Note: the PDK is modified. The flow below ran on IHP SG13G2 with a modified .lib file, in which the cells' delays, pin capacitances and power were randomly rescaled. The results are therefore not those of the original IHP SG13G2. The other PDK files (.lef, .gds, wire RC) are unchanged.

`src/rtl/countdown_timer_if.sv`:
```
// Control, preset and display signals of the mm:ss.cc countdown timer.
// master drives the controls and presets; slave is the timer itself.
interface countdown_timer_if;
  logic       tick;
  logic       load;
  logic       start;
  logic       pause;
  logic [3:0] ld_cent;
  logic [3:0] ld_dec;
  logic [3:0] ld_us;
  logic [2:0] ld_ds;
  logic [3:0] ld_um;
  logic [2:0] ld_dm;
  logic [3:0] cent;
  logic [3:0] dec;
  logic [3:0] us;
  logic [2:0] ds;
  logic [3:0] um;
  logic [2:0] dm;
  logic       running;
  logic       done;
  logic       expired;
  logic       load_err;

  modport master (
    output tick, load, start, pause,
    output ld_cent, ld_dec, ld_us, ld_ds, ld_um, ld_dm,
    input  cent, dec, us, ds, um, dm,
    input  running, done, expired, load_err
  );

  modport slave (
    input  tick, load, start, pause,
    input  ld_cent, ld_dec, ld_us, ld_ds, ld_um, ld_dm,
    output cent, dec, us, ds, um, dm,
    output running, done, expired, load_err
  );
endinterface

```
`src/rtl/countdown_timer.sv`:
```
// BCD countdown timer mm:ss.cc (max 59:59.99) with load/start/pause control.
// Count is one packed vector {dm, um, ds, us, dec, cent} decremented by a borrow chain.
module countdown_timer (
  input logic             clk,
  input logic             rst,
  countdown_timer_if.slave bus
);

  typedef enum logic [1:0] {IDLE, RUN, PAUSED, DONE} state_t;

  state_t      state_q, state_d;
  logic [21:0] cnt_q, cnt_d;
  logic        expired_q, expired_d;
  logic        load_err_q, load_err_d;
  logic [21:0] ld_vec;
  logic [21:0] cnt_dec;

  // Steps one BCD-style digit down; wraps to max and raises borrow at zero.
  function automatic logic [3:0] dec_digit(input logic [3:0] d, input logic [3:0] max,
                                           input logic bin, output logic bout);
    logic [3:0] r;
    r    = d;
    bout = 1'b0;
    if (bin) begin
      if (d == 4'd0) begin
        r    = max;
        bout = 1'b1;
      end else begin
        r = d - 4'd1;
      end
    end
    return r;
  endfunction

  function automatic logic [21:0] dec_count(input logic [21:0] c);
    logic [21:0] r;
    logic [3:0]  t;
    logic        b0, b1, b2, b3, b4, b5;
    r        = c;
    r[3:0]   = dec_digit(c[3:0], 4'd9, 1'b1, b0);
    r[7:4]   = dec_digit(c[7:4], 4'd9, b0, b1);
    r[11:8]  = dec_digit(c[11:8], 4'd9, b1, b2);
    t        = dec_digit({1'b0, c[14:12]}, 4'd5, b2, b3);
    r[14:12] = t[2:0];
    r[18:15] = dec_digit(c[18:15], 4'd9, b3, b4);
    // dm never sits at zero when borrowed from, so no wrap value is needed.
    t        = dec_digit({1'b0, c[21:19]}, 4'd5, b4, b5);
    r[21:19] = t[2:0];
    return r;
  endfunction

  function automatic logic ld_valid(input logic [21:0] v);
    return (v[3:0] <= 4'd9) && (v[7:4] <= 4'd9) && (v[11:8] <= 4'd9) &&
           (v[14:12] <= 3'd5) && (v[18:15] <= 4'd9) && (v[21:19] <= 3'd5);
  endfunction

  assign ld_vec  = {bus.ld_dm, bus.ld_um, bus.ld_ds, bus.ld_us, bus.ld_dec, bus.ld_cent};
  assign cnt_dec = dec_count(cnt_q);

  always_ff @(posedge clk) begin
    if (rst) begin
      state_q    <= IDLE;
      cnt_q      <= '0;
      expired_q  <= 1'b0;
      load_err_q <= 1'b0;
    end else begin
      state_q    <= state_d;
      cnt_q      <= cnt_d;
      expired_q  <= expired_d;
      load_err_q <= load_err_d;
    end
  end

  // Priority load > pause > start > tick; a command that does not apply in
  // the current state falls through to the next one.
  always_comb begin
    state_d    = state_q;
    cnt_d      = cnt_q;
    expired_d  = 1'b0;
    load_err_d = 1'b0;
    if (bus.load && (state_q != RUN)) begin
      if (ld_valid(ld_vec)) begin
        cnt_d   = ld_vec;
        state_d = IDLE;
      end else begin
        load_err_d = 1'b1;
      end
    end else if (bus.pause && (state_q == RUN)) begin
      state_d = PAUSED;
    end else if (bus.start && ((state_q == IDLE) || (state_q == PAUSED))) begin
      if (cnt_q != '0) state_d = RUN;
    end else if (bus.tick && (state_q == RUN)) begin
      cnt_d = cnt_dec;
      if (cnt_dec == '0) begin
        state_d   = DONE;
        expired_d = 1'b1;
      end
    end
  end

  assign bus.cent     = cnt_q[3:0];
  assign bus.dec      = cnt_q[7:4];
  assign bus.us       = cnt_q[11:8];
  assign bus.ds       = cnt_q[14:12];
  assign bus.um       = cnt_q[18:15];
  assign bus.dm       = cnt_q[21:19];
  assign bus.running  = (state_q == RUN);
  assign bus.done     = (state_q == DONE);
  assign bus.expired  = expired_q;
  assign bus.load_err = load_err_q;

endmodule
```
`src/flat_wrapper.sv`:
```
// flat-port wrapper written by rule: the top's interface ports become plain ports
module countdown_timer_flat 
  (clk, rst, bus_tick, bus_load, bus_start, bus_pause, bus_ld_cent, bus_ld_dec, bus_ld_us, bus_ld_ds, bus_ld_um, bus_ld_dm, bus_cent, bus_dec, bus_us, bus_ds, bus_um, bus_dm, bus_running, bus_done, bus_expired, bus_load_err);
  countdown_timer_if bus_i ();
  input logic clk;
  input logic rst;
  input wire logic [$bits(bus_i.tick)-1:0] bus_tick;
  input wire logic [$bits(bus_i.load)-1:0] bus_load;
  input wire logic [$bits(bus_i.start)-1:0] bus_start;
  input wire logic [$bits(bus_i.pause)-1:0] bus_pause;
  input wire logic [$bits(bus_i.ld_cent)-1:0] bus_ld_cent;
  input wire logic [$bits(bus_i.ld_dec)-1:0] bus_ld_dec;
  input wire logic [$bits(bus_i.ld_us)-1:0] bus_ld_us;
  input wire logic [$bits(bus_i.ld_ds)-1:0] bus_ld_ds;
  input wire logic [$bits(bus_i.ld_um)-1:0] bus_ld_um;
  input wire logic [$bits(bus_i.ld_dm)-1:0] bus_ld_dm;
  output wire logic [$bits(bus_i.cent)-1:0] bus_cent;
  output wire logic [$bits(bus_i.dec)-1:0] bus_dec;
  output wire logic [$bits(bus_i.us)-1:0] bus_us;
  output wire logic [$bits(bus_i.ds)-1:0] bus_ds;
  output wire logic [$bits(bus_i.um)-1:0] bus_um;
  output wire logic [$bits(bus_i.dm)-1:0] bus_dm;
  output wire logic [$bits(bus_i.running)-1:0] bus_running;
  output wire logic [$bits(bus_i.done)-1:0] bus_done;
  output wire logic [$bits(bus_i.expired)-1:0] bus_expired;
  output wire logic [$bits(bus_i.load_err)-1:0] bus_load_err;
  assign bus_i.tick = bus_tick;
  assign bus_i.load = bus_load;
  assign bus_i.start = bus_start;
  assign bus_i.pause = bus_pause;
  assign bus_i.ld_cent = bus_ld_cent;
  assign bus_i.ld_dec = bus_ld_dec;
  assign bus_i.ld_us = bus_ld_us;
  assign bus_i.ld_ds = bus_ld_ds;
  assign bus_i.ld_um = bus_ld_um;
  assign bus_i.ld_dm = bus_ld_dm;
  assign bus_cent = bus_i.cent;
  assign bus_dec = bus_i.dec;
  assign bus_us = bus_i.us;
  assign bus_ds = bus_i.ds;
  assign bus_um = bus_i.um;
  assign bus_dm = bus_i.dm;
  assign bus_running = bus_i.running;
  assign bus_done = bus_i.done;
  assign bus_expired = bus_i.expired;
  assign bus_load_err = bus_i.load_err;
  countdown_timer u_core (.clk(clk), .rst(rst), .bus(bus_i));
endmodule
```
`config.mk`:
```
export PLATFORM = ihp-sg13g2
export DESIGN_NAME = countdown_timer_flat
export DESIGN_NICKNAME = d
export VERILOG_FILES = /design/src/rtl/countdown_timer_if.sv /design/src/rtl/countdown_timer.sv /design/src/flat_wrapper.sv
export SDC_FILE = /design/constraint.sdc
export NUM_CORES = 1
export LEC_CHECK = 0
export ABC_AREA = 1
export BUFFER_PORTS_ARGS = -buffer_cell sg13g2_buf_2
export CAP_MARGIN = 20
export CORE_MARGIN = 22
export CORE_UTILIZATION = 44
export DETAILED_ROUTE_END_ITERATION = 7
export HOLD_SLACK_MARGIN = 0.12
export LIB_FILES = /design/modified/sg13g2_stdcell_typ_1p20V_25C.lib
export PLACE_DENSITY = 0.74
export SETUP_SLACK_MARGIN = 0.1
export SLEW_MARGIN = 10
export SYNTH_ARGS = -nofsm -noshare
export SYNTH_HDL_FRONTEND = slang
export SYNTH_SLANG_ARGS = --single-unit
```
`constraint.sdc`:
```
create_clock -name clk -period 5.2 [get_ports clk]
set_input_delay 0 -clock clk [delete_from_list [all_inputs] [get_ports clk]]
set_output_delay 0 -clock clk [all_outputs]
set_load 0.02 [all_outputs]
```
`ihp-sg13g2_excerpts/config.mk`:
```
# Some lines of ihp-sg13g2/config.mk
# The design's config.mk overrides what is set with ?=.
export DONT_USE_CELLS += \
sg13g2_lgcp_1 \
sg13g2_sighold \
sg13g2_slgcp_1 \
sg13g2_dfrbp_2
export IO_PLACER_V ?= Metal2
export IO_PLACER_H ?= Metal3
export CORE_MARGIN ?= 17.5
export PLACE_DENSITY ?= 0.65
export MIN_ROUTING_LAYER    ?= Metal2
export MAX_ROUTING_LAYER    ?= Metal5
```
`ihp-sg13g2_excerpts/tech.lef`:
```
# Some lines of ihp-sg13g2/lef/sg13g2_tech.lef
LAYER Metal2
  TYPE ROUTING ;
  DIRECTION VERTICAL ;
  PITCH 0.48 ;
  WIDTH 0.20 ;
END Metal2
LAYER Metal3
  TYPE ROUTING ;
  DIRECTION HORIZONTAL ;
  PITCH 0.42 ;
  WIDTH 0.20 ;
END Metal3
LAYER Metal4
  TYPE ROUTING ;
  DIRECTION VERTICAL ;
  PITCH 0.48 ;
  WIDTH 0.20 ;
END Metal4
LAYER Metal5
  TYPE ROUTING ;
  DIRECTION HORIZONTAL ;
  PITCH 0.42 ;
  WIDTH 0.20 ;
END Metal5
# Some lines of ihp-sg13g2/lef/sg13g2_stdcell.lef
SITE CoreSite
  CLASS CORE ;
  SIZE 0.48 BY 3.78 ;
END CoreSite
```
`ihp-sg13g2_excerpts/setRC.tcl`:
```
# Some lines of ihp-sg13g2/setRC.tcl
# Resistance in kohm and capacitance in pF, per um of wire. Final timing uses extracted values instead.
set_layer_rc -layer Metal2 -resistance 2.53519E-03 -capacitance 1.69121E-04
set_layer_rc -layer Metal3 -resistance 1.54329E-03 -capacitance 1.82832E-04
set_layer_rc -layer Metal4 -resistance 6.31424E-04 -capacitance 1.66454E-04
set_layer_rc -layer Metal5 -resistance 6.84051E-04 -capacitance 8.57431E-05
set_wire_rc -signal -resistance 2.07259E-03 -capacitance 1.73072E-04
set_wire_rc -clock -resistance 2.48603E-03 -capacitance 1.44812E-04
```
`ihp-sg13g2_excerpts/modified/cells.lib`:
```
/* Modified .lib (not the original IHP SG13G2 values) */
/* Excerpt of the modified library that the flow read. Cells: for some kinds of gate, the type with
   the most total area after synthesis of run 1. It also covers part of the worst setup path after
   synthesis of run 1. Some of that path's arcs have their delay table, with only the index points
   near the path's slews and loads. The other tables are samples, cut to their first index points.
   Other cells, attributes and tables are omitted. */
/* /design/modified/sg13g2_stdcell_typ_1p20V_25C.lib (modified) */
library (sg13g2_stdcell_typ_1p20V_25C) {
  delay_model : table_lookup;
  capacitive_load_unit (1,pf);
  leakage_power_unit : "1pW";
  time_unit : "1ns";
  voltage_unit : "1V";
  nom_voltage : 1.2;
  power_lut_template (POWER_7x7ds1) {
    variable_1 : input_transition_time;
    variable_2 : total_output_net_capacitance;
  }
  lu_table_template (TIMING_DELAY_7x7ds1) {
    variable_1 : input_net_transition;
    variable_2 : total_output_net_capacitance;
  }
  power_lut_template (passive_POWER_7x1ds1) {
    variable_1 : input_transition_time;
  }
  cell (sg13g2_a21oi_1) {
    area : 9.072;
    cell_leakage_power : 178.584;
    pin (Y) {
      direction : "output";
      function : "!((A1*A2)+B1)";
      timing () {
        related_pin : "A1";
        timing_sense : negative_unate;
        timing_type : combinational;
        cell_fall (TIMING_DELAY_7x7ds1) {
          index_1 ("0.0186, 0.0966");
          index_2 ("0.001, 0.0234");
          values ( \
            "0.0438308, 0.149047", \
            "0.0761822, 0.195679" \
          );
        }
      }
      internal_power () {
        related_pin : "B1";
        rise_power (POWER_7x7ds1) {
          index_1 ("0.0186, 0.0966");
          index_2 ("0.001, 0.0234, 0.039");
          values ( \
            "0.00176382, 0.00211574, 0.00208328", \
            "0.00171707, 0.00192001, 0.00195778" \
          );
        }
      }
    }
    pin (A1) {
      direction : "input";
      capacitance : 0.00331531;
      rise_capacitance : 0.00328451;
      fall_capacitance : 0.00334611;
    }
    pin (A2) {
      direction : "input";
      capacitance : 0.00335444;
      rise_capacitance : 0.0034054;
      fall_capacitance : 0.00330348;
    }
    pin (B1) {
      direction : "input";
      capacitance : 0.00316612;
      rise_capacitance : 0.00324368;
      fall_capacitance : 0.00308857;
    }
  }
  cell (sg13g2_and3_1) {
    area : 12.7008;
    cell_leakage_power : 130.529;
    pin (X) {
      direction : "output";
      function : "(A*B*C)";
      timing () {
        related_pin : "A";
        timing_sense : positive_unate;
        timing_type : combinational;
        cell_rise (TIMING_DELAY_7x7ds1) {
          index_1 ("0.0186, 0.0966");
          index_2 ("0.001, 0.0234, 0.039");
          values ( \
            "0.0746173, 0.137372, 0.173861", \
            "0.101011, 0.164189, 0.200917" \
          );
        }
      }
    }
    pin (A) {
      direction : "input";
      capacitance : 0.00253572;
      rise_capacitance : 0.0025286;
      fall_capacitance : 0.00254283;
    }
    pin (B) {
      direction : "input";
      capacitance : 0.00251441;
      rise_capacitance : 0.00255653;
      fall_capacitance : 0.00247229;
    }
    pin (C) {
      direction : "input";
      capacitance : 0.00252248;
      rise_capacitance : 0.00257661;
      fall_capacitance : 0.00246835;
    }
  }
  cell (sg13g2_buf_1) {
    area : 7.2576;
    cell_leakage_power : 101.492;
    pin (X) {
      direction : "output";
      function : "A";
      timing () {
        related_pin : "A";
        timing_sense : positive_unate;
        timing_type : combinational;
        cell_rise (TIMING_DELAY_7x7ds1) {
          index_1 ("0.0186, 0.0966");
          index_2 ("0.001, 0.0234");
          values ( \
            "0.0362817, 0.08418", \
            "0.0605712, 0.108936" \
          );
        }
      }
    }
    pin (A) {
      direction : "input";
      capacitance : 0.00248973;
      rise_capacitance : 0.002522;
      fall_capacitance : 0.00245746;
    }
  }
  cell (sg13g2_dfrbpq_1) {
    area : 48.9888;
    cell_leakage_power : 888.298;
    pin (Q) {
      direction : "output";
      function : "IQ";
      timing () {
        related_pin : "CLK";
        timing_sense : non_unate;
        timing_type : rising_edge;
        cell_fall (TIMING_DELAY_7x7ds1) {
          index_1 ("0.0186, 0.0966");
          index_2 ("0.0234, 0.039");
          values ( \
            "0.202844, 0.236419", \
            "0.239447, 0.273155" \
          );
        }
      }
    }
    pin (CLK) {
      direction : "input";
      capacitance : 0.00360058;
      rise_capacitance : 0.00386016;
      fall_capacitance : 0.00329775;
      internal_power () {
        rise_power (passive_POWER_7x1ds1) {
          index_1 ("0.0186, 0.0966, 0.174");
          values ( \
            "0.00905838, 0.00874161, 0.00876326" \
          );
        }
      }
    }
    pin (D) {
      direction : "input";
      capacitance : 0.00184551;
      rise_capacitance : 0.00183239;
      fall_capacitance : 0.00185864;
    }
    pin (RESET_B) {
      direction : "input";
      capacitance : 0.00661266;
      rise_capacitance : 0.00662557;
      fall_capacitance : 0.00660189;
    }
    ff (IQ,IQN) {
      clear : "RESET_B'";
      clocked_on : "CLK";
      next_state : "D";
    }
  }
  cell (sg13g2_inv_1) {
    area : 5.4432;
    cell_leakage_power : 74.3438;
    pin (Y) {
      direction : "output";
      function : "!(A)";
      timing () {
        related_pin : "A";
        timing_sense : negative_unate;
        timing_type : combinational;
        cell_rise (TIMING_DELAY_7x7ds1) {
          index_1 ("0.0186, 0.0966");
          index_2 ("0.001, 0.0234");
          values ( \
            "0.0191252, 0.0789541", \
            "0.0370451, 0.118462" \
          );
        }
      }
    }
    pin (A) {
      direction : "input";
      capacitance : 0.00249468;
      rise_capacitance : 0.0025397;
      fall_capacitance : 0.00244967;
    }
  }
  cell (sg13g2_mux2_1) {
    area : 18.144;
    cell_leakage_power : 280.826;
    pin (X) {
      direction : "output";
      function : "(!S*A0)+(S*A1)";
      timing () {
        related_pin : "A0";
        timing_sense : positive_unate;
        timing_type : combinational;
        cell_rise (TIMING_DELAY_7x7ds1) {
          index_1 ("0.0186, 0.0966, 0.174");
          index_2 ("0.001, 0.0234");
          values ( \
            "0.0979808, 0.185564", \
            "0.142025, 0.230021", \
            "0.171996, 0.2611" \
          );
        }
      }
    }
    pin (A0) {
      direction : "input";
      capacitance : 0.00347569;
      rise_capacitance : 0.00352876;
      fall_capacitance : 0.0034226;
    }
    pin (A1) {
      direction : "input";
      capacitance : 0.00360576;
      rise_capacitance : 0.00365862;
      fall_capacitance : 0.0035529;
    }
    pin (S) {
      direction : "input";
      capacitance : 0.00631289;
      rise_capacitance : 0.00637074;
      fall_capacitance : 0.00625504;
    }
  }
  cell (sg13g2_nand2_1) {
    area : 7.2576;
    cell_leakage_power : 141.367;
    pin (Y) {
      direction : "output";
      function : "!(A*B)";
    }
    pin (A) {
      direction : "input";
      capacitance : 0.00328996;
      rise_capacitance : 0.00333751;
      fall_capacitance : 0.00324241;
    }
    pin (B) {
      direction : "input";
      capacitance : 0.00339506;
      rise_capacitance : 0.00352947;
      fall_capacitance : 0.00326063;
    }
  }
  cell (sg13g2_nand2_2) {
    area : 10.8864;
    pin (Y) {
      direction : "output";
      function : "!(A*B)";
      timing () {
        related_pin : "A";
        timing_sense : negative_unate;
        timing_type : combinational;
        cell_fall (TIMING_DELAY_7x7ds1) {
          index_1 ("0.0186, 0.0966");
          index_2 ("0.001, 0.0468");
          values ( \
            "0.0260935, 0.120778", \
            "0.0457443, 0.159692" \
          );
        }
      }
    }
    pin (A) {
      direction : "input";
      capacitance : 0.00637445;
      rise_capacitance : 0.00648001;
      fall_capacitance : 0.00626889;
    }
    pin (B) {
      direction : "input";
      capacitance : 0.00651297;
      rise_capacitance : 0.00678563;
      fall_capacitance : 0.0062403;
    }
  }
  cell (sg13g2_nor2_1) {
    area : 7.2576;
    cell_leakage_power : 118.581;
    pin (Y) {
      direction : "output";
      function : "!(A+B)";
      internal_power () {
        related_pin : "B";
        rise_power (POWER_7x7ds1) {
          index_1 ("0.0186, 0.0966, 0.174");
          index_2 ("0.001, 0.0234, 0.039");
          values ( \
            "0.00184645, 0.0021918, 0.00219388", \
            "0.00177749, 0.00198243, 0.00201179", \
            "0.00190487, 0.00196415, 0.00197988" \
          );
        }
      }
    }
    pin (A) {
      direction : "input";
      capacitance : 0.00304068;
      rise_capacitance : 0.00301218;
      fall_capacitance : 0.00306918;
    }
    pin (B) {
      direction : "input";
      capacitance : 0.00291906;
      rise_capacitance : 0.00299277;
      fall_capacitance : 0.00284534;
    }
  }
  cell (sg13g2_nor2_2) {
    area : 10.8864;
    pin (Y) {
      direction : "output";
      function : "!(A+B)";
      timing () {
        related_pin : "A";
        timing_sense : negative_unate;
        timing_type : combinational;
        cell_rise (TIMING_DELAY_7x7ds1) {
          index_1 ("0.0186, 0.0966, 0.174, 0.3294");
          index_2 ("0.001, 0.0234");
          values ( \
            "0.0319096, 0.0860244", \
            "0.0508098, 0.110887", \
            "0.0604182, 0.130191", \
            "0.0717995, 0.160771" \
          );
        }
      }
    }
    pin (A) {
      direction : "input";
      capacitance : 0.00580332;
      rise_capacitance : 0.0057576;
      fall_capacitance : 0.00584904;
    }
    pin (B) {
      direction : "input";
      capacitance : 0.00560432;
      rise_capacitance : 0.00575112;
      fall_capacitance : 0.00545751;
    }
  }
  cell (sg13g2_nor2b_2) {
    area : 12.7008;
    pin (Y) {
      direction : "output";
      function : "!(A+!B_N)";
      timing () {
        related_pin : "A";
        timing_sense : negative_unate;
        timing_type : combinational;
        cell_fall (TIMING_DELAY_7x7ds1) {
          index_1 ("0.0186, 0.0966");
          index_2 ("0.001, 0.0468");
          values ( \
            "0.0162423, 0.0617316", \
            "0.0318294, 0.0991537" \
          );
        }
      }
    }
    pin (A) {
      direction : "input";
      capacitance : 0.00567165;
      rise_capacitance : 0.00582798;
      fall_capacitance : 0.00551533;
    }
    pin (B_N) {
      direction : "input";
      capacitance : 0.00268047;
      rise_capacitance : 0.00272502;
      fall_capacitance : 0.00263592;
    }
  }
  cell (sg13g2_nor3_2) {
    area : 16.3296;
    pin (Y) {
      direction : "output";
      function : "!(A+B+C)";
      timing () {
        related_pin : "C";
        timing_sense : negative_unate;
        timing_type : combinational;
        cell_rise (TIMING_DELAY_7x7ds1) {
          index_1 ("0.0186, 0.0966, 0.174");
          index_2 ("0.001, 0.0468, 0.078");
          values ( \
            "0.0375013, 0.205356, 0.316515", \
            "0.0563172, 0.2291, 0.340839", \
            "0.0678708, 0.253893, 0.365586" \
          );
        }
      }
    }
    pin (A) {
      direction : "input";
      capacitance : 0.00575969;
      rise_capacitance : 0.00569391;
      fall_capacitance : 0.00582547;
    }
    pin (B) {
      direction : "input";
      capacitance : 0.0057518;
      rise_capacitance : 0.00575015;
      fall_capacitance : 0.00575344;
    }
    pin (C) {
      direction : "input";
      capacitance : 0.00557185;
      rise_capacitance : 0.00574315;
      fall_capacitance : 0.00540054;
    }
  }
  cell (sg13g2_o21ai_1) {
    area : 9.072;
    cell_leakage_power : 174.763;
    pin (Y) {
      direction : "output";
      function : "!((A1+A2)*B1)";
      timing () {
        related_pin : "A1";
        timing_sense : negative_unate;
        timing_type : combinational;
        cell_rise (TIMING_DELAY_7x7ds1) {
          index_1 ("0.0186, 0.0966");
          index_2 ("0.001, 0.0234");
          values ( \
            "0.0768677, 0.257171", \
            "0.109651, 0.294437" \
          );
        }
      }
    }
    pin (A1) {
      direction : "input";
      capacitance : 0.00289953;
      rise_capacitance : 0.00297919;
      fall_capacitance : 0.00281987;
    }
    pin (A2) {
      direction : "input";
      capacitance : 0.00287292;
      rise_capacitance : 0.00303368;
      fall_capacitance : 0.00271215;
    }
    pin (B1) {
      direction : "input";
      capacitance : 0.00276028;
      rise_capacitance : 0.00283767;
      fall_capacitance : 0.00268289;
    }
  }
  cell (sg13g2_tiehi) {
    area : 7.2576;
    cell_leakage_power : 83.6152;
    pin (L_HI) {
      direction : "output";
      function : "1";
    }
  }
  cell (sg13g2_xnor2_1) {
    area : 14.5152;
    cell_leakage_power : 334.999;
    pin (Y) {
      direction : "output";
      function : "!(A^B)";
      timing () {
        related_pin : "A";
        timing_sense : non_unate;
        timing_type : combinational;
        cell_rise (TIMING_DELAY_7x7ds1) {
          index_1 ("0.0186, 0.0966, 0.174");
          index_2 ("0.001, 0.0234");
          values ( \
            "0.0685391, 0.234883", \
            "0.103242, 0.275415", \
            "0.124799, 0.310422" \
          );
        }
      }
    }
    pin (A) {
      direction : "input";
      capacitance : 0.00702724;
      rise_capacitance : 0.00706873;
      fall_capacitance : 0.00698575;
    }
    pin (B) {
      direction : "input";
      capacitance : 0.00636039;
      rise_capacitance : 0.00638701;
      fall_capacitance : 0.00633376;
    }
  }
}
```
Results with the modified .lib:
**The excerpt's cells in the synthesized netlist of run 1**

Instances and area:

| cell type | number | total area (um2) |
|---|---|---|
| dfrbpq_1 | 26 | 1273.7 |
| nor2_1 | 41 | 297.6 |
| a21oi_1 | 31 | 281.2 |
| nand2_1 | 31 | 225.0 |
| inv_1 | 38 | 206.8 |
| o21ai_1 | 15 | 136.1 |
| nor3_2 | 6 | 98.0 |
| buf_1 | 11 | 79.8 |
| nor2_2 | 5 | 54.4 |
| nand2_2 | 3 | 32.7 |
| mux2_1 | 1 | 18.1 |
| xnor2_1 | 1 | 14.5 |
| and3_1 | 1 | 12.7 |
| nor2b_2 | 1 | 12.7 |
| tiehi | 1 | 7.3 |
| types not in the excerpt (11) | 55 | 560.3 |
| total | 267 | 3311.0 |

**Cell delays on the worst setup path before layout of run 1**

OpenSTA, ideal clock, no wires.

- Path kind: register to register
- Launch clock arrival: 0.0000 ns

Arc by arc:

| cell type | pins | edges | input transition (ns) | fanout | load (pF) | cell delay (ns) |
|---|---|---|---|---|---|---|
| dfrbpq_1 | CLK->Q | rise->fall | 0.0000 | 6 | 0.0378 | 0.2250 |
| nor2_2 | A->Y | fall->rise | 0.1178 | 4 | 0.0160 | 0.0956 |
| nand2_2 | A->Y | rise->fall | 0.0758 | 3 | 0.0115 | 0.0655 |
| nor3_2 | C->Y | fall->rise | 0.0522 | 3 | 0.0092 | 0.0758 |
| nand3_1 | A->Y | rise->fall | 0.0809 | 4 | 0.0148 | 0.1446 |
| nor3_2 | C->Y | fall->rise | 0.1398 | 3 | 0.0100 | 0.0982 |
| nand3_1 | A->Y | rise->fall | 0.0930 | 4 | 0.0178 | 0.1681 |
| nor3_2 | C->Y | fall->rise | 0.1620 | 4 | 0.0126 | 0.1126 |
| nand3_1 | A->Y | rise->fall | 0.1074 | 5 | 0.0176 | 0.1722 |
| nor2_1 | B->Y | fall->rise | 0.1623 | 2 | 0.0066 | 0.0888 |
| a21oi_1 | A1->Y | rise->fall | 0.0777 | 1 | 0.0028 | 0.0779 |
| nor2_1 | B->Y | fall->rise | 0.0530 | 2 | 0.0101 | 0.0821 |
| nand2_2 | B->Y | rise->fall | 0.0850 | 2 | 0.0081 | 0.0668 |
| nor3_2 | C->Y | fall->rise | 0.0404 | 1 | 0.0058 | 0.0606 |
| nor2b_2 | A->Y | rise->fall | 0.0615 | 2 | 0.0083 | 0.0340 |
| nor3_1 | C->Y | fall->rise | 0.0248 | 1 | 0.0058 | 0.0807 |
| nor3_2 | B->Y | rise->fall | 0.0904 | 1 | 0.0019 | 0.0423 |

- Arrival: 1.6909 ns
- Data required time: 5.0828 ns
- Path slack: 3.3919 ns

Results with the modified .lib:
==> impl_table.tex, run 1 <==
\begin{tabular}{lr}
\hline
Metric & Value \\
\hline
\multicolumn{2}{l}{\textbf{Run status}} \\
Run status & finished clean \\
\multicolumn{2}{l}{\textbf{Final layout}} \\
Number of filler instances in the final layout & 428 \\
Antenna diode count & 0 \\
Area growth from synthesis to layout & 30.4\% \\
Most frequent standard cell in the layout excluding fill and tap cells & sg13g2\_buf\_2 \\
Net count, final & 397 \\
Final Core Density & 0.601 \\
Proportion of layout cells with a drive suffix above 1 & 0.209 \\
Leading cell types in the layout, fill and taps excluded & sg13g2\_buf\_2 (53), sg13g2\_nor2\_1 (41), sg13g2\_inv\_1 (38) \\
\multicolumn{2}{l}{\textbf{CTS}} \\
Clock-pin slew reported for the worst setup and hold paths after clock tree synthesis & 0.04 ns \\
Master cell of the clock root buffer & sg13g2\_buf\_4 \\
Post-CTS Setup Bufs & 0 \\
Gates resized, CTS repair & 0 \\
CTS Buf Count & 5 \\
CTS HTree Levels & 2 \\
Cts hold-fix bufs & 13 \\
Worst-skew pair later-pin latency & 0.15 ns \\
Clk sink count & 26 \\
Maximum clock path buffer count & 2 \\
TritonCTS clock tree & done \\
\multicolumn{2}{l}{\textbf{Global routing}} \\
Total global routing track utilization & 0.0642 \\
Vias in the first global route & 2066 \\
Number of antenna violations at the first check in global routing & 0 \\
Maximum number of pins on one net before global-route repair & 9 \\
Total congestion overflow after global routing & 0 \\
Global-route wire length before repair & 12700 um \\
\multicolumn{2}{l}{\textbf{Timing}} \\
Final hold slack & 0.131 ns \\
Final clock period utilization by the worst path & 0.394 \\
Max Fclk & 488 MHz \\
Unrepaired setup endpoints after global routing & no \\
Measured slew at the worst slew-check pin & 0.223 ns \\
Total setup violations reported at the end of the flow & 0 \\
Worst Skew & 0.00248 ns \\
Total Neg Setup Slack & 0 ns \\
Final max-slew violation count & 0 \\
Pins over their fanout limit & 0 \\
Final period demand of the worst path & 2.05 ns \\
Max\_slew headroom & 0.911 \\
Hold Vio Cnt, Final & 0 \\
\multicolumn{2}{l}{\textbf{Yosys}} \\
Seq/Total Area, Yosys & 0.385 \\
Largest cells by area after synthesis & sg13g2\_dfrbpq\_1 (38\%), sg13g2\_nor2\_1 (9.0\%), sg13g2\_a21oi\_1 (8.5\%), sg13g2\_nand2\_1 (6.8\%), sg13g2\_inv\_1 (6.2\%) \\
\#FFs+latches synth & 26 \\
Post-synth top area cell & sg13g2\_dfrbpq\_1 \\
Post-synthesis cell area & 3310 sq um \\
Mapped Avg Cell Area & 12.4 sq um \\
Cells after synthesis & 267 \\
Post-synthesis cell type count & 26 \\
Count of yosys warnings during synthesis & 1 \\
Area share of the leading cell type in the synthesized netlist & 0.385 \\
Commonest register cell after synthesis & sg13g2\_dfrbpq\_1 \\
\multicolumn{2}{l}{\textbf{Detailed routing}} \\
Metal2 Wirelength & 4210 um \\
Total length of routed Metal4 wires & 296 um \\
Detail Route Antenna Nets & 0 \\
Wire length after detailed routing & 7820 um \\
Drt initial violations & 123 \\
Via density per instance & 5.47 \\
Average routed wire per standard cell & 21.2 um \\
\# DRC & 0 \\
Detailed-route via count & 2019 \\
Pre-Repair DR Iteration Count & 4 \\
Metal3 layer wire length in the routed design & 3300 um \\
\multicolumn{2}{l}{\textbf{Setup path}} \\
Cell type of the slowest stage on the worst timing path & sg13g2\_dfrbpq\_1 \\
Worst-path maximum fanout & 6 \\
Endpoint kind of the worst setup timing path & register \\
Most frequent cell on the critical path & sg13g2\_nor3\_2 \\
Type of the worst setup path & reg2reg \\
Largest incremental delay on the critical path & 0.22 ns \\
Arrival time of the worst setup path & 2.09 ns \\
Required arrival time at the worst endpoint & 5.24 ns \\
Cells along the critical path & nor2\_2 > nand2\_2 > nor3\_2 > nand3\_1 > nor3\_2 > nand3\_1 > nor3\_2 > nand3\_1 > nor3\_2 > nand2\_2 > nor3\_1 > nor2\_1 > nor2\_2 > nor2b\_2 > nor2\_2 > nor2\_1 > nor3\_2 \\
Critical path launch point type & register \\
\multicolumn{2}{l}{\textbf{Floorplanning}} \\
Number of standard-cell rows in the floorplan & 22 \\
Vertical extent of the die & 131 um \\
Die Outline Area & 17100 sq um \\
Top-level port count & 54 \\
Width of the die & 131 um \\
Tap Count & 0 \\
Placeable core region & 7190 sq um \\
Starting density of the core & 0.461 \\
\multicolumn{2}{l}{\textbf{Run}} \\
Maximum Capacitance Violations & 0 \\
\multicolumn{2}{l}{\textbf{Power}} \\
Cell Pwr Density & 140 nW/um\^{}2 \\
Worst vdd ir & 879 uV \\
Leakage power summed over all cells & 278 nW \\
Total power after layout & 0.604 mW \\
\multicolumn{2}{l}{\textbf{Placed design}} \\
Total of buffers placed on input and output ports & 53 \\
RD Place Congestion & 0.525 \\
DPL Wire Length & 6310 um \\
\multicolumn{2}{l}{\textbf{Min path}} \\
Worst hold path type & in2reg \\
\hline
\end{tabular}
-- cells in the mapped netlist, drive strengths merged, types with 3 or more instances --
master	n
nand3	11
nor2	46
a221oi	5
nor4	3
nor2b	11
a21oi	31
nand2b	4
nand2	34
dfrbpq	26
a22oi	8
o21ai	15
buf	11
inv	39
nor3	15
-- sequential cells by signal, indices dropped and copies added, names as in the netlist --
name                 flops
u_core.bus.load_err      1
u_core.state_q           2
u_core.bus.expired       1
u_core.cnt_q            22
-- layout make-up --
class | instances | area (sq um) | share of cell area
Clock buffer | 7 | 102 | 0.0235
Inverter | 39 | 214 | 0.0496
Multi-Input combinational cell | 190 | 1740 | 0.402
Sequential cell | 26 | 1270 | 0.295
Tie cell | 26 | 189 | 0.0437
Timing Repair Buffer | 81 | 802 | 0.186
-- metrics by stage --
stage,cell area [sq um],std cells,setup slack [ns]
final,4320,369,3.15
after global placement,4000,349,3.31
after detailed placement,4000,349,3.19
after floorplan,3490,292,3.39
after CTS,4320,369,3.17
after global routing,4320,369,2.93
-- layer usage --
layer	GRT usage	part of all wire
Metal5	0	0.0012
Metal4	0	0.038
Metal3	0.0957	0.42
Metal2	0.171	0.54
-- logic make-up (layout without fill, tap and decap cells) --
group	Yosys count	in the layout	synth area share
muxes	1	1	0.00548
DFF	26	26	0.385
buffers and inverters	50	127	0.0888
xor gates and xnor gates	1	1	0.00438
and+or+nand+nor	129	129	0.340
AOI/OAI and AO/OA	59	59	0.174
other	1	26	0.00219
-- final timing paths --
kind | start | to | slack [ns] | depth (start not counted)
min | bus_ld_um[0] | u_core.cnt_q[15]$_SDFFE_PP0P_ | 0.13 | 5
max reg2reg | u_core.cnt_q[0]$_SDFFE_PP0P_ | u_core.state_q[1]$_SDFFE_PP0P_ | 3.15 | 17
max | u_core.cnt_q[0]$_SDFFE_PP0P_ | u_core.state_q[1]$_SDFFE_PP0P_ | 3.15 | 17
min reg2reg | u_core.state_q[0]$_SDFFE_PP0P_ | u_core.state_q[0]$_SDFFE_PP0P_ | 0.28 | 2
-- power by group --
group / total (mW) / switching, mW / internal, mW
clock: 0.0999 / 0.0535 / 0.0462
sequential: 0.277 / 0.0204 / 0.256
combinational: 0.228 / 0.152 / 0.0755
total: 0.604 / 0.226 / 0.378
-- worst max-delay path: cells and delay by family (launching register included) --
family | cells | cell delay (ns)
simple gates | 17 | 1.73
flops | 1 | 0.22
Note: power is estimated with default switching activity, not from simulation.
==> run 2, diff against run 1 <==
ABC_AREA = 0   (was 1)
PLACE_DENSITY = 0.76   (was 0.74)
clock period = 1.7 ns   (was 5.2 ns; I/O delays follow)
Results with the modified .lib:
==> impl_table.tex, run 2 <==
\begin{tabular}{lr}
\hline
Metric & Value \\
\hline
\multicolumn{2}{l}{\textbf{Floorplanning}} \\
Number of standard-cell rows in the floorplan & 23 (was 22) \\
Top-level port count & 54 (unchanged) \\
Placeable core region & 7720 sq um (was 7190 sq um) \\
Tap Count & 0 (unchanged) \\
Die Outline Area & 17700 sq um (was 17100 sq um) \\
Width of the die & 133 um (was 131 um) \\
Vertical extent of the die & 133 um (was 131 um) \\
Starting density of the core & 0.450 (was 0.461) \\
\multicolumn{2}{l}{\textbf{Timing}} \\
Measured slew at the worst slew-check pin & 0.264 ns (was 0.223 ns) \\
Final period demand of the worst path & 1.48 ns \\
Final clock period utilization by the worst path & 0.868 \\
Final max-slew violation count & 0 (unchanged) \\
Total Neg Setup Slack & 0 ns (unchanged) \\
Final hold slack & 0.130 ns (was 0.131 ns) \\
Max Fclk & 678 MHz \\
Worst Skew & 0.00562 ns (was 0.00248 ns) \\
Post-layout worst setup margin & 0.225 ns (was 3.15 ns) \\
Hold Vio Cnt, Final & 0 (unchanged) \\
Max\_slew headroom & 0.895 (was 0.911) \\
Pins over their fanout limit & 0 (unchanged) \\
Total setup violations reported at the end of the flow & 0 (unchanged) \\
Unrepaired setup endpoints after global routing & no (unchanged) \\
\multicolumn{2}{l}{\textbf{Final layout}} \\
Area growth from synthesis to layout & 26.5\% (was 30.4\%) \\
Antenna diode count & 0 (unchanged) \\
Most frequent standard cell in the layout excluding fill and tap cells & sg13g2\_buf\_2 (unchanged) \\
Net count, final & 385 (was 397) \\
Number of filler instances in the final layout & 475 (was 428) \\
Leading cell types in the layout, fill and taps excluded & sg13g2\_buf\_2 (55), sg13g2\_o21ai\_1 (33), sg13g2\_a21oi\_1 (31) (was sg13g2\_buf\_2 (53), sg13g2\_nor2\_1 (41), sg13g2\_inv\_1 (38)) \\
Largest reg by FF count & u\_core.cnt\_q (unchanged) \\
Area taken by multi-input logic gates & 1970 sq um (was 1740 sq um) \\
Proportion of layout cells with a drive suffix above 1 & 0.199 (was 0.209) \\
Area occupied by registers & 1270 sq um (unchanged) \\
Largest register FFs & 22 (unchanged) \\
Largest registers & u\_core.cnt\_q (22), u\_core.state\_q (2) (unchanged) \\
\multicolumn{2}{l}{\textbf{Yosys}} \\
Cells after synthesis & 255 (was 267) \\
Post-synthesis cell area & 3480 sq um (was 3310 sq um) \\
Mapped Avg Cell Area & 13.6 sq um (was 12.4 sq um) \\
\#FFs+latches synth & 26 (unchanged) \\
Post-synthesis cell type count & 34 (was 26) \\
Largest cells by area after synthesis & sg13g2\_dfrbpq\_1 (37\%), sg13g2\_o21ai\_1 (8.6\%), sg13g2\_a21oi\_1 (8.1\%), sg13g2\_nor2\_1 (5.4\%), sg13g2\_nand2\_1 (4.2\%) (was sg13g2\_dfrbpq\_1 (38\%), sg13g2\_nor2\_1 (9.0\%), sg13g2\_a21oi\_1 (8.5\%), sg13g2\_nand2\_1 (6.8\%), sg13g2\_inv\_1 (6.2\%)) \\
Cell with the most instances after synthesis & sg13g2\_o21ai\_1 (was sg13g2\_nor2\_1) \\
Top cells by instance count after synthesis & sg13g2\_o21ai\_1 (33), sg13g2\_a21oi\_1 (31), sg13g2\_dfrbpq\_1 (26), sg13g2\_nor2\_1 (26), sg13g2\_nand2\_1 (20) (was sg13g2\_nor2\_1 (41), sg13g2\_inv\_1 (38), sg13g2\_a21oi\_1 (31), sg13g2\_nand2\_1 (31), sg13g2\_dfrbpq\_1 (26)) \\
Seq/Total Area, Yosys & 0.366 (was 0.385) \\
Mux share of post-synthesis cell area & 0.0157 (was 0.00548) \\
Share of the synthesized area in compound gates (AO/OA/AOI/OAI) & 0.223 (was 0.174) \\
Dominant combinational cell family by area after synthesis & simple AND/OR/NAND/NOR gates (unchanged) \\
XOR/XNOR share of the synthesized area & 0 (was 0.00438) \\
Area share of the leading cell type in the synthesized netlist & 0.366 (was 0.385) \\
Commonest register cell after synthesis & sg13g2\_dfrbpq\_1 (unchanged) \\
Post-synthesis share of cell area spent on and, or, nand and nor gates & 0.327 (was 0.340) \\
Post-synth top area cell & sg13g2\_dfrbpq\_1 (unchanged) \\
Count of yosys warnings during synthesis & 1 (unchanged) \\
\multicolumn{2}{l}{\textbf{Run}} \\
Maximum Capacitance Violations & 0 (unchanged) \\
\multicolumn{2}{l}{\textbf{Setup path}} \\
Arrival time of the worst setup path & 1.51 ns (was 2.09 ns) \\
Cells along the critical path & dlygate4sd3\_1 > buf\_2 > o21ai\_1 > nand2\_1 > or3\_1 > and2\_2 > buf\_2 > o21ai\_1 > a21oi\_1 > dlygate4sd3\_1 (was nor2\_2 > nand2\_2 > nor3\_2 > nand3\_1 > nor3\_2 > nand3\_1 > nor3\_2 > nand3\_1 > nor3\_2 > nand2\_2 > nor3\_1 > nor2\_1 > nor2\_2 > nor2b\_2 > nor2\_2 > nor2\_1 > nor3\_2) \\
Largest incremental delay on the critical path & 0.28 ns (was 0.22 ns) \\
Category of cells accounting for the largest share of critical-path delay & buffers and inverters (was simple AND/OR/NAND/NOR gates) \\
Cell type of the slowest stage on the worst timing path & sg13g2\_dlygate4sd3\_1 (was sg13g2\_dfrbpq\_1) \\
Worst-path maximum fanout & 8 (was 6) \\
R2R cell count & 7 (was 17) \\
Crit path buffers/inverters & 4 (was 0) \\
FF-to-FF Start & u\_core.state\_q[0]\$\_SDFFE\_PP0P\_ (was u\_core.cnt\_q[0]\$\_SDFFE\_PP0P\_) \\
Setup slack of the worst register-to-register path & 0.24 ns (was 3.15 ns) \\
Endpoint kind of the worst setup timing path & register (unchanged) \\
Type of the worst setup path & in2reg (was reg2reg) \\
Critical path launch point type & input port (was register) \\
End of the worst register-to-register path & u\_core.cnt\_q[1]\$\_SDFFE\_PP0P\_ (was u\_core.state\_q[1]\$\_SDFFE\_PP0P\_) \\
Required arrival time at the worst endpoint & 1.74 ns (was 5.24 ns) \\
\multicolumn{2}{l}{\textbf{Detailed routing}} \\
Detail Route Antenna Nets & 0 (unchanged) \\
\# DRC & 0 (unchanged) \\
Drt initial violations & 144 (was 123) \\
Total length of routed Metal4 wires & 265 um (was 296 um) \\
Metal3 layer wire length in the routed design & 3630 um (was 3300 um) \\
Detailed-route via count & 2102 (was 2019) \\
Via density per instance & 5.89 (was 5.47) \\
Average routed wire per standard cell & 23.9 um (was 21.2 um) \\
Pre-Repair DR Iteration Count & 4 (unchanged) \\
Metal2 Wirelength & 4630 um (was 4210 um) \\
Wire length after detailed routing & 8530 um (was 7820 um) \\
\multicolumn{2}{l}{\textbf{Placed design}} \\
Total of buffers placed on input and output ports & 53 (unchanged) \\
RD Place Congestion & 0.523 (was 0.525) \\
Worst Setup Slack post-DPL & 0.371 ns (was 3.19 ns) \\
DPL Wire Length & 6860 um (was 6310 um) \\
\multicolumn{2}{l}{\textbf{Global routing}} \\
Number of antenna violations at the first check in global routing & 0 (unchanged) \\
Total global routing track utilization & 0.0666 (was 0.0642) \\
Maximum number of pins on one net before global-route repair & 9 (unchanged) \\
Global-route wire length before repair & 13400 um (was 12700 um) \\
Total congestion overflow after global routing & 0 (unchanged) \\
Vias in the first global route & 2100 (was 2066) \\
\multicolumn{2}{l}{\textbf{CTS}} \\
Clk sink count & 26 (unchanged) \\
TritonCTS clock tree & done (unchanged) \\
Master cell of the clock root buffer & sg13g2\_buf\_4 (unchanged) \\
CTS HTree Levels & 2 (unchanged) \\
Maximum clock path buffer count & 2 (unchanged) \\
Clock-pin slew reported for the worst setup and hold paths after clock tree synthesis & 0.04 ns (about the same) \\
Gates resized, CTS repair & 0 (unchanged) \\
Worst-skew pair later-pin latency & 0.14 ns (was 0.15 ns) \\
CTS Buf Count & 5 (unchanged) \\
\multicolumn{2}{l}{\textbf{Power}} \\
Cell Pwr Density & 309 nW/um\^{}2 (was 140 nW/um\^{}2) \\
Worst vdd ir & 2440 uV (was 879 uV) \\
Total power after layout & 1.36 mW (was 0.604 mW) \\
Leakage power summed over all cells & 316 nW (was 278 nW) \\
\multicolumn{2}{l}{\textbf{Min path}} \\
Worst hold path type & in2reg (unchanged) \\
Endpoint of the worst hold-timing path & u\_core.cnt\_q[6]\$\_SDFFE\_PP0P\_ (was u\_core.cnt\_q[15]\$\_SDFFE\_PP0P\_) \\
Critical hold path startpoint & bus\_ld\_dec[2] (was bus\_ld\_um[0]) \\
Cells on Worst Hold Path & 4 (was 5) \\
\multicolumn{2}{l}{\textbf{Run status}} \\
Run status & finished clean (unchanged) \\
\hline
\end{tabular}
run 2: what timing repair did:
item,4_1_cts,5_1_grt
hold buffers,11,0
setup buffers,0,1
endpoints found under the setup margin,0,1
endpoints found under the hold margin,12,0
run 2: how the worst max path moves through the flow:
stage / from / to / slack (ns) / depth (start not counted)
2_1_floorplan: u_core.cnt_q[2]$_SDFFE_PP0P_ / u_core.cnt_q[10]$_SDFFE_PP0P_ / 0.50 / 6
3_3_place_gp: u_core.cnt_q[1]$_SDFFE_PP0P_ / u_core.cnt_q[15]$_SDFFE_PP0P_ / 0.40 / 6
3_5_place_dp: u_core.cnt_q[1]$_SDFFE_PP0P_ / u_core.cnt_q[15]$_SDFFE_PP0P_ / 0.37 / 6
4_1_cts: bus_ld_us[1] / u_core.cnt_q[1]$_SDFFE_PP0P_ / 0.19 / 10
5_1_grt: u_core.state_q[0]$_SDFFE_PP0P_ / u_core.cnt_q[1]$_SDFFE_PP0P_ / 0.16 / 7
6_report: bus_ld_um[1] / u_core.cnt_q[1]$_SDFFE_PP0P_ / 0.22 / 10
run 2: worst min-delay path, delay by kind of cell:
kind | cells | cell delay (ns)
AND/OR/NAND/NOR | 1 | 0.03
buffers and inverters | 1 | 0.05
AO/OA/AOI/OAI | 2 | 0.16
run 2: per-layer routing:
layer / GRT usage / up-vias / share of wire
Metal1: - / 1111 / -
Metal2: 0.174 / 940 / 0.54
Metal3: 0.0998 / 49 / 0.43
Metal4: 0.00212 / 2 / 0.031
Metal5: 0 / - / 0.00035
run 2: final cells by class:
class	instances	area share
Clock buffer	7	0.0231
Inverter	12	0.0149
Multi-Input combinational cell	203	0.447
Sequential cell	26	0.290
Tie cell	26	0.0429
Timing Repair Buffer	83	0.182
run 2: kinds of logic (layout without fill, tap and decap cells):
| group | count (synthesis) | in the layout |
|---|---|---|
| AND/OR/NAND/NOR | 120 | 120 |
| flip-flops | 26 | 26 |
| buffers and inverters | 25 | 102 |
| multiplexers | 3 | 3 |
| AO/OA/AOI/OAI | 80 | 80 |
| other | 1 | 26 |
run 2: per-stage QoR:
| stage | cell area (sq um) | util | std cells |
|---|---|---|---|
| 6_report | 4400 | 0.570 | 357 |
| 3_3_place_gp | 4110 | 0.532 | 338 |
| 4_1_cts | 4390 | 0.569 | 356 |
| 2_1_floorplan | 3660 | - | 280 |
| 5_1_grt | 4400 | 0.570 | 357 |
| 3_5_place_dp | 4110 | 0.532 | 338 |
run 2: power breakdown:
part | internal [mW] | switching [mW]
Sequential | 0.703 | 0.0192
Clock | 0.141 | 0.159
Combinational | 0.124 | 0.213
==> run 3, diff against run 2 <==
PLACE_DENSITY = 0.7   (was 0.76)
Results with the modified .lib:
==> impl_table.tex, run 3 (synthesis gave the netlist of run 2 again) <==
\begin{tabular}{lr}
\hline
Metric & Value \\
\hline
\multicolumn{2}{l}{\textbf{Final layout}} \\
Post-Layout Cell Count & 353 (was 357) \\
Area growth from synthesis to layout & 24.8\% (was 26.5\%) \\
Net count, final & 381 (was 385) \\
Proportion of layout cells with a drive suffix above 1 & 0.198 (was 0.199) \\
Largest registers & u\_core.cnt\_q (22), u\_core.state\_q (2) (unchanged) \\
Most frequent standard cell in the layout excluding fill and tap cells & sg13g2\_buf\_2 (unchanged) \\
Area occupied by registers & 1270 sq um (unchanged) \\
Largest register FFs & 22 (unchanged) \\
Largest reg by FF count & u\_core.cnt\_q (unchanged) \\
Leading cell types in the layout, fill and taps excluded & sg13g2\_buf\_2 (54), sg13g2\_o21ai\_1 (33), sg13g2\_a21oi\_1 (31) (was sg13g2\_buf\_2 (55), sg13g2\_o21ai\_1 (33), sg13g2\_a21oi\_1 (31)) \\
Antenna diode count & 0 (unchanged) \\
Area taken by multi-input logic gates & 1970 sq um (unchanged) \\
Number of filler instances in the final layout & 458 (was 475) \\
\multicolumn{2}{l}{\textbf{Power}} \\
Cell Pwr Density & 313 nW/um\^{}2 (was 309 nW/um\^{}2) \\
Leakage power summed over all cells & 325 nW (was 316 nW) \\
Worst vdd ir & 1470 uV (was 2440 uV) \\
\multicolumn{2}{l}{\textbf{Detailed routing}} \\
Detail Route Antenna Nets & 0 (unchanged) \\
Average routed wire per standard cell & 24.2 um (was 23.9 um) \\
Via density per instance & 6.02 (was 5.89) \\
\# DRC & 0 (unchanged) \\
Drt initial violations & 156 (was 144) \\
Pre-Repair DR Iteration Count & 4 (unchanged) \\
Wire length after detailed routing & 8560 um (was 8530 um) \\
Detailed-route via count & 2124 (was 2102) \\
\multicolumn{2}{l}{\textbf{Timing}} \\
Total Neg Setup Slack & 0 ns (unchanged) \\
Max Fclk & 733 MHz (was 678 MHz) \\
Total setup violations reported at the end of the flow & 0 (unchanged) \\
Measured slew at the worst slew-check pin & 0.241 ns (was 0.264 ns) \\
Worst Skew & 0.00262 ns (was 0.00562 ns) \\
Final clock period utilization by the worst path & 0.803 (was 0.868) \\
Final period demand of the worst path & 1.36 ns (was 1.48 ns) \\
Max\_slew headroom & 0.904 (was 0.895) \\
Final max-slew violation count & 0 (unchanged) \\
Hold Vio Cnt, Final & 0 (unchanged) \\
Pins over their fanout limit & 0 (unchanged) \\
Unrepaired setup endpoints after global routing & no (unchanged) \\
\multicolumn{2}{l}{\textbf{Global routing}} \\
Total congestion overflow after global routing & 0 (unchanged) \\
Maximum number of pins on one net before global-route repair & 9 (unchanged) \\
Vias in the first global route & 2081 (was 2100) \\
Global-route wire length before repair & 13300 um (was 13400 um) \\
Fraction of Metal3 tracks used by global routing & 0.100 (was 0.0998) \\
Metal2 Use GR & 0.175 (was 0.174) \\
Total global routing track utilization & 0.0665 (was 0.0666) \\
Metal4 global-route usage & 0 (was 0.00212) \\
Busiest metal layer after global routing & Metal2 (unchanged) \\
Number of antenna violations at the first check in global routing & 0 (unchanged) \\
\multicolumn{2}{l}{\textbf{Placed design}} \\
Number of placed cells counting well taps & 338 (unchanged) \\
RD Place Congestion & 0.519 (was 0.523) \\
DPL Wire Length & 6900 um (was 6860 um) \\
Total of buffers placed on input and output ports & 53 (unchanged) \\
\multicolumn{2}{l}{\textbf{Setup path}} \\
Type of the worst setup path & reg2reg (was in2reg) \\
Setup slack of the worst register-to-register path & 0.34 ns (was 0.24 ns) \\
Endpoint kind of the worst setup timing path & register (unchanged) \\
Critical path launch point type & register (was input port) \\
Critical Path Source & u\_core.cnt\_q[1]\$\_SDFFE\_PP0P\_ (was bus\_ld\_um[1]) \\
Required arrival time at the worst endpoint & 1.71 ns (was 1.74 ns) \\
Arrival time of the worst setup path & 1.37 ns (was 1.51 ns) \\
Worst-path maximum fanout & 7 (was 8) \\
FF-to-FF Start & u\_core.cnt\_q[1]\$\_SDFFE\_PP0P\_ (was u\_core.state\_q[0]\$\_SDFFE\_PP0P\_) \\
Cells along the critical path & nor2\_1 > nand3\_1 > nor3\_2 > a21oi\_1 > or2\_1 > a221oi\_1 (was dlygate4sd3\_1 > buf\_2 > o21ai\_1 > nand2\_1 > or3\_1 > and2\_2 > buf\_2 > o21ai\_1 > a21oi\_1 > dlygate4sd3\_1) \\
R2R cell count & 6 (was 7) \\
Largest incremental delay on the critical path & 0.23 ns (was 0.28 ns) \\
Cell type of the slowest stage on the worst timing path & sg13g2\_dfrbpq\_1 (was sg13g2\_dlygate4sd3\_1) \\
Critical path capture point & u\_core.cnt\_q[15]\$\_SDFFE\_PP0P\_ (was u\_core.cnt\_q[1]\$\_SDFFE\_PP0P\_) \\
End of the worst register-to-register path & u\_core.cnt\_q[15]\$\_SDFFE\_PP0P\_ (was u\_core.cnt\_q[1]\$\_SDFFE\_PP0P\_) \\
\multicolumn{2}{l}{\textbf{CTS}} \\
Clk sink count & 26 (unchanged) \\
Maximum clock path buffer count & 2 (unchanged) \\
Worst-skew pair later-pin latency & 0.15 ns (was 0.14 ns) \\
Post-CTS Setup Bufs & 0 (unchanged) \\
TritonCTS clock tree & done (unchanged) \\
CTS Buf Count & 5 (unchanged) \\
Master cell of the clock root buffer & sg13g2\_buf\_4 (unchanged) \\
Clock-pin slew reported for the worst setup and hold paths after clock tree synthesis & 0.04 ns (about the same) \\
CTS HTree Levels & 2 (unchanged) \\
\multicolumn{2}{l}{\textbf{Floorplanning}} \\
Starting density of the core & 0.450 (unchanged) \\
Die Outline Area & 17700 sq um (unchanged) \\
Vertical extent of the die & 133 um (unchanged) \\
Placeable core region & 7720 sq um (unchanged) \\
Tap Count & 0 (unchanged) \\
Top-level port count & 54 (unchanged) \\
Width of the die & 133 um (unchanged) \\
Number of standard-cell rows in the floorplan & 23 (unchanged) \\
\multicolumn{2}{l}{\textbf{Run status}} \\
Run status & finished clean (unchanged) \\
\multicolumn{2}{l}{\textbf{Run}} \\
Maximum Capacitance Violations & 0 (unchanged) \\
\multicolumn{2}{l}{\textbf{Min path}} \\
Worst hold path type & in2reg (unchanged) \\
\hline
\end{tabular}
run 3: cell count changes in the layout (fill, tap and decap cells not counted):
cell                  previous run  this run
sg13g2_buf_2                    55        54
sg13g2_dlygate4sd3_1            11         8
run 3: metal layers:
metal,vias up,routed length [um]
Metal5,-,7
Metal2,960,4690
Metal1,1099,-
Metal4,2,266
Metal3,63,3600
run 3: how the worst min path moves through the flow:
stage                                          to  depth (start not counted)     startpoint  slack (ns)
global route         u_core.cnt_q[6]$_SDFFE_PP0P_                          4  bus_ld_dec[2]        0.13
CTS                 u_core.cnt_q[16]$_SDFFE_PP0P_                          4   bus_ld_um[1]        0.13
detailed placement  u_core.cnt_q[17]$_SDFFE_PP0P_                          2            rst        0.16
floorplan           u_core.cnt_q[16]$_SDFFE_PP0P_                          2            rst        0.10
finish               u_core.cnt_q[6]$_SDFFE_PP0P_                          4  bus_ld_dec[2]        0.13
global placement    u_core.cnt_q[17]$_SDFFE_PP0P_                          2            rst        0.16
run 3: layout make-up:
class                      count  share of cell area
clock buffer                   7              0.0234
inverter                      12              0.0151
multi-input combinational    203               0.453
sequential                    26               0.293
tie                           26              0.0435
timing repair buffer          79               0.171
run 3: stage by stage:
stage / area (sq um) / setup slack [ns] / utilization / power [mW] / hold slack [ns]
global placement: 4110 / 0.420 / 0.532 / 1.05 / 0.159
global route: 4340 / 0.218 / 0.562 / 1.43 / 0.133
finish: 4340 / 0.335 / 0.562 / 1.36 / 0.132
CTS: 4340 / 0.349 / 0.562 / 1.37 / 0.125
detailed placement: 4110 / 0.368 / 0.532 / 1.05 / 0.156
floorplan: 3660 / 0.498 / - / 0.952 / 0.102
run 3: power by group:
part / total, mW / switching (mW) / internal (mW)
sequential: 0.722 / 0.0191 / 0.703
combinational: 0.330 / 0.211 / 0.120
clock: 0.304 / 0.163 / 0.141
total: 1.36 / 0.392 / 0.964
run 3: critical path: cells and delay by family (launching register included):
kind             cells  cell delay [ns]
AO/OA/AOI/OAI        2             0.27
flip-flops           1             0.23
AND/OR/NAND/NOR      4             0.72
run 3: repair_timing:
| action | CTS | global route |
|---|---|---|
| hold endpoints to repair | 10 | 0 |
| hold buffers | 8 | 0 |
| resized for setup | 0 | 0 |
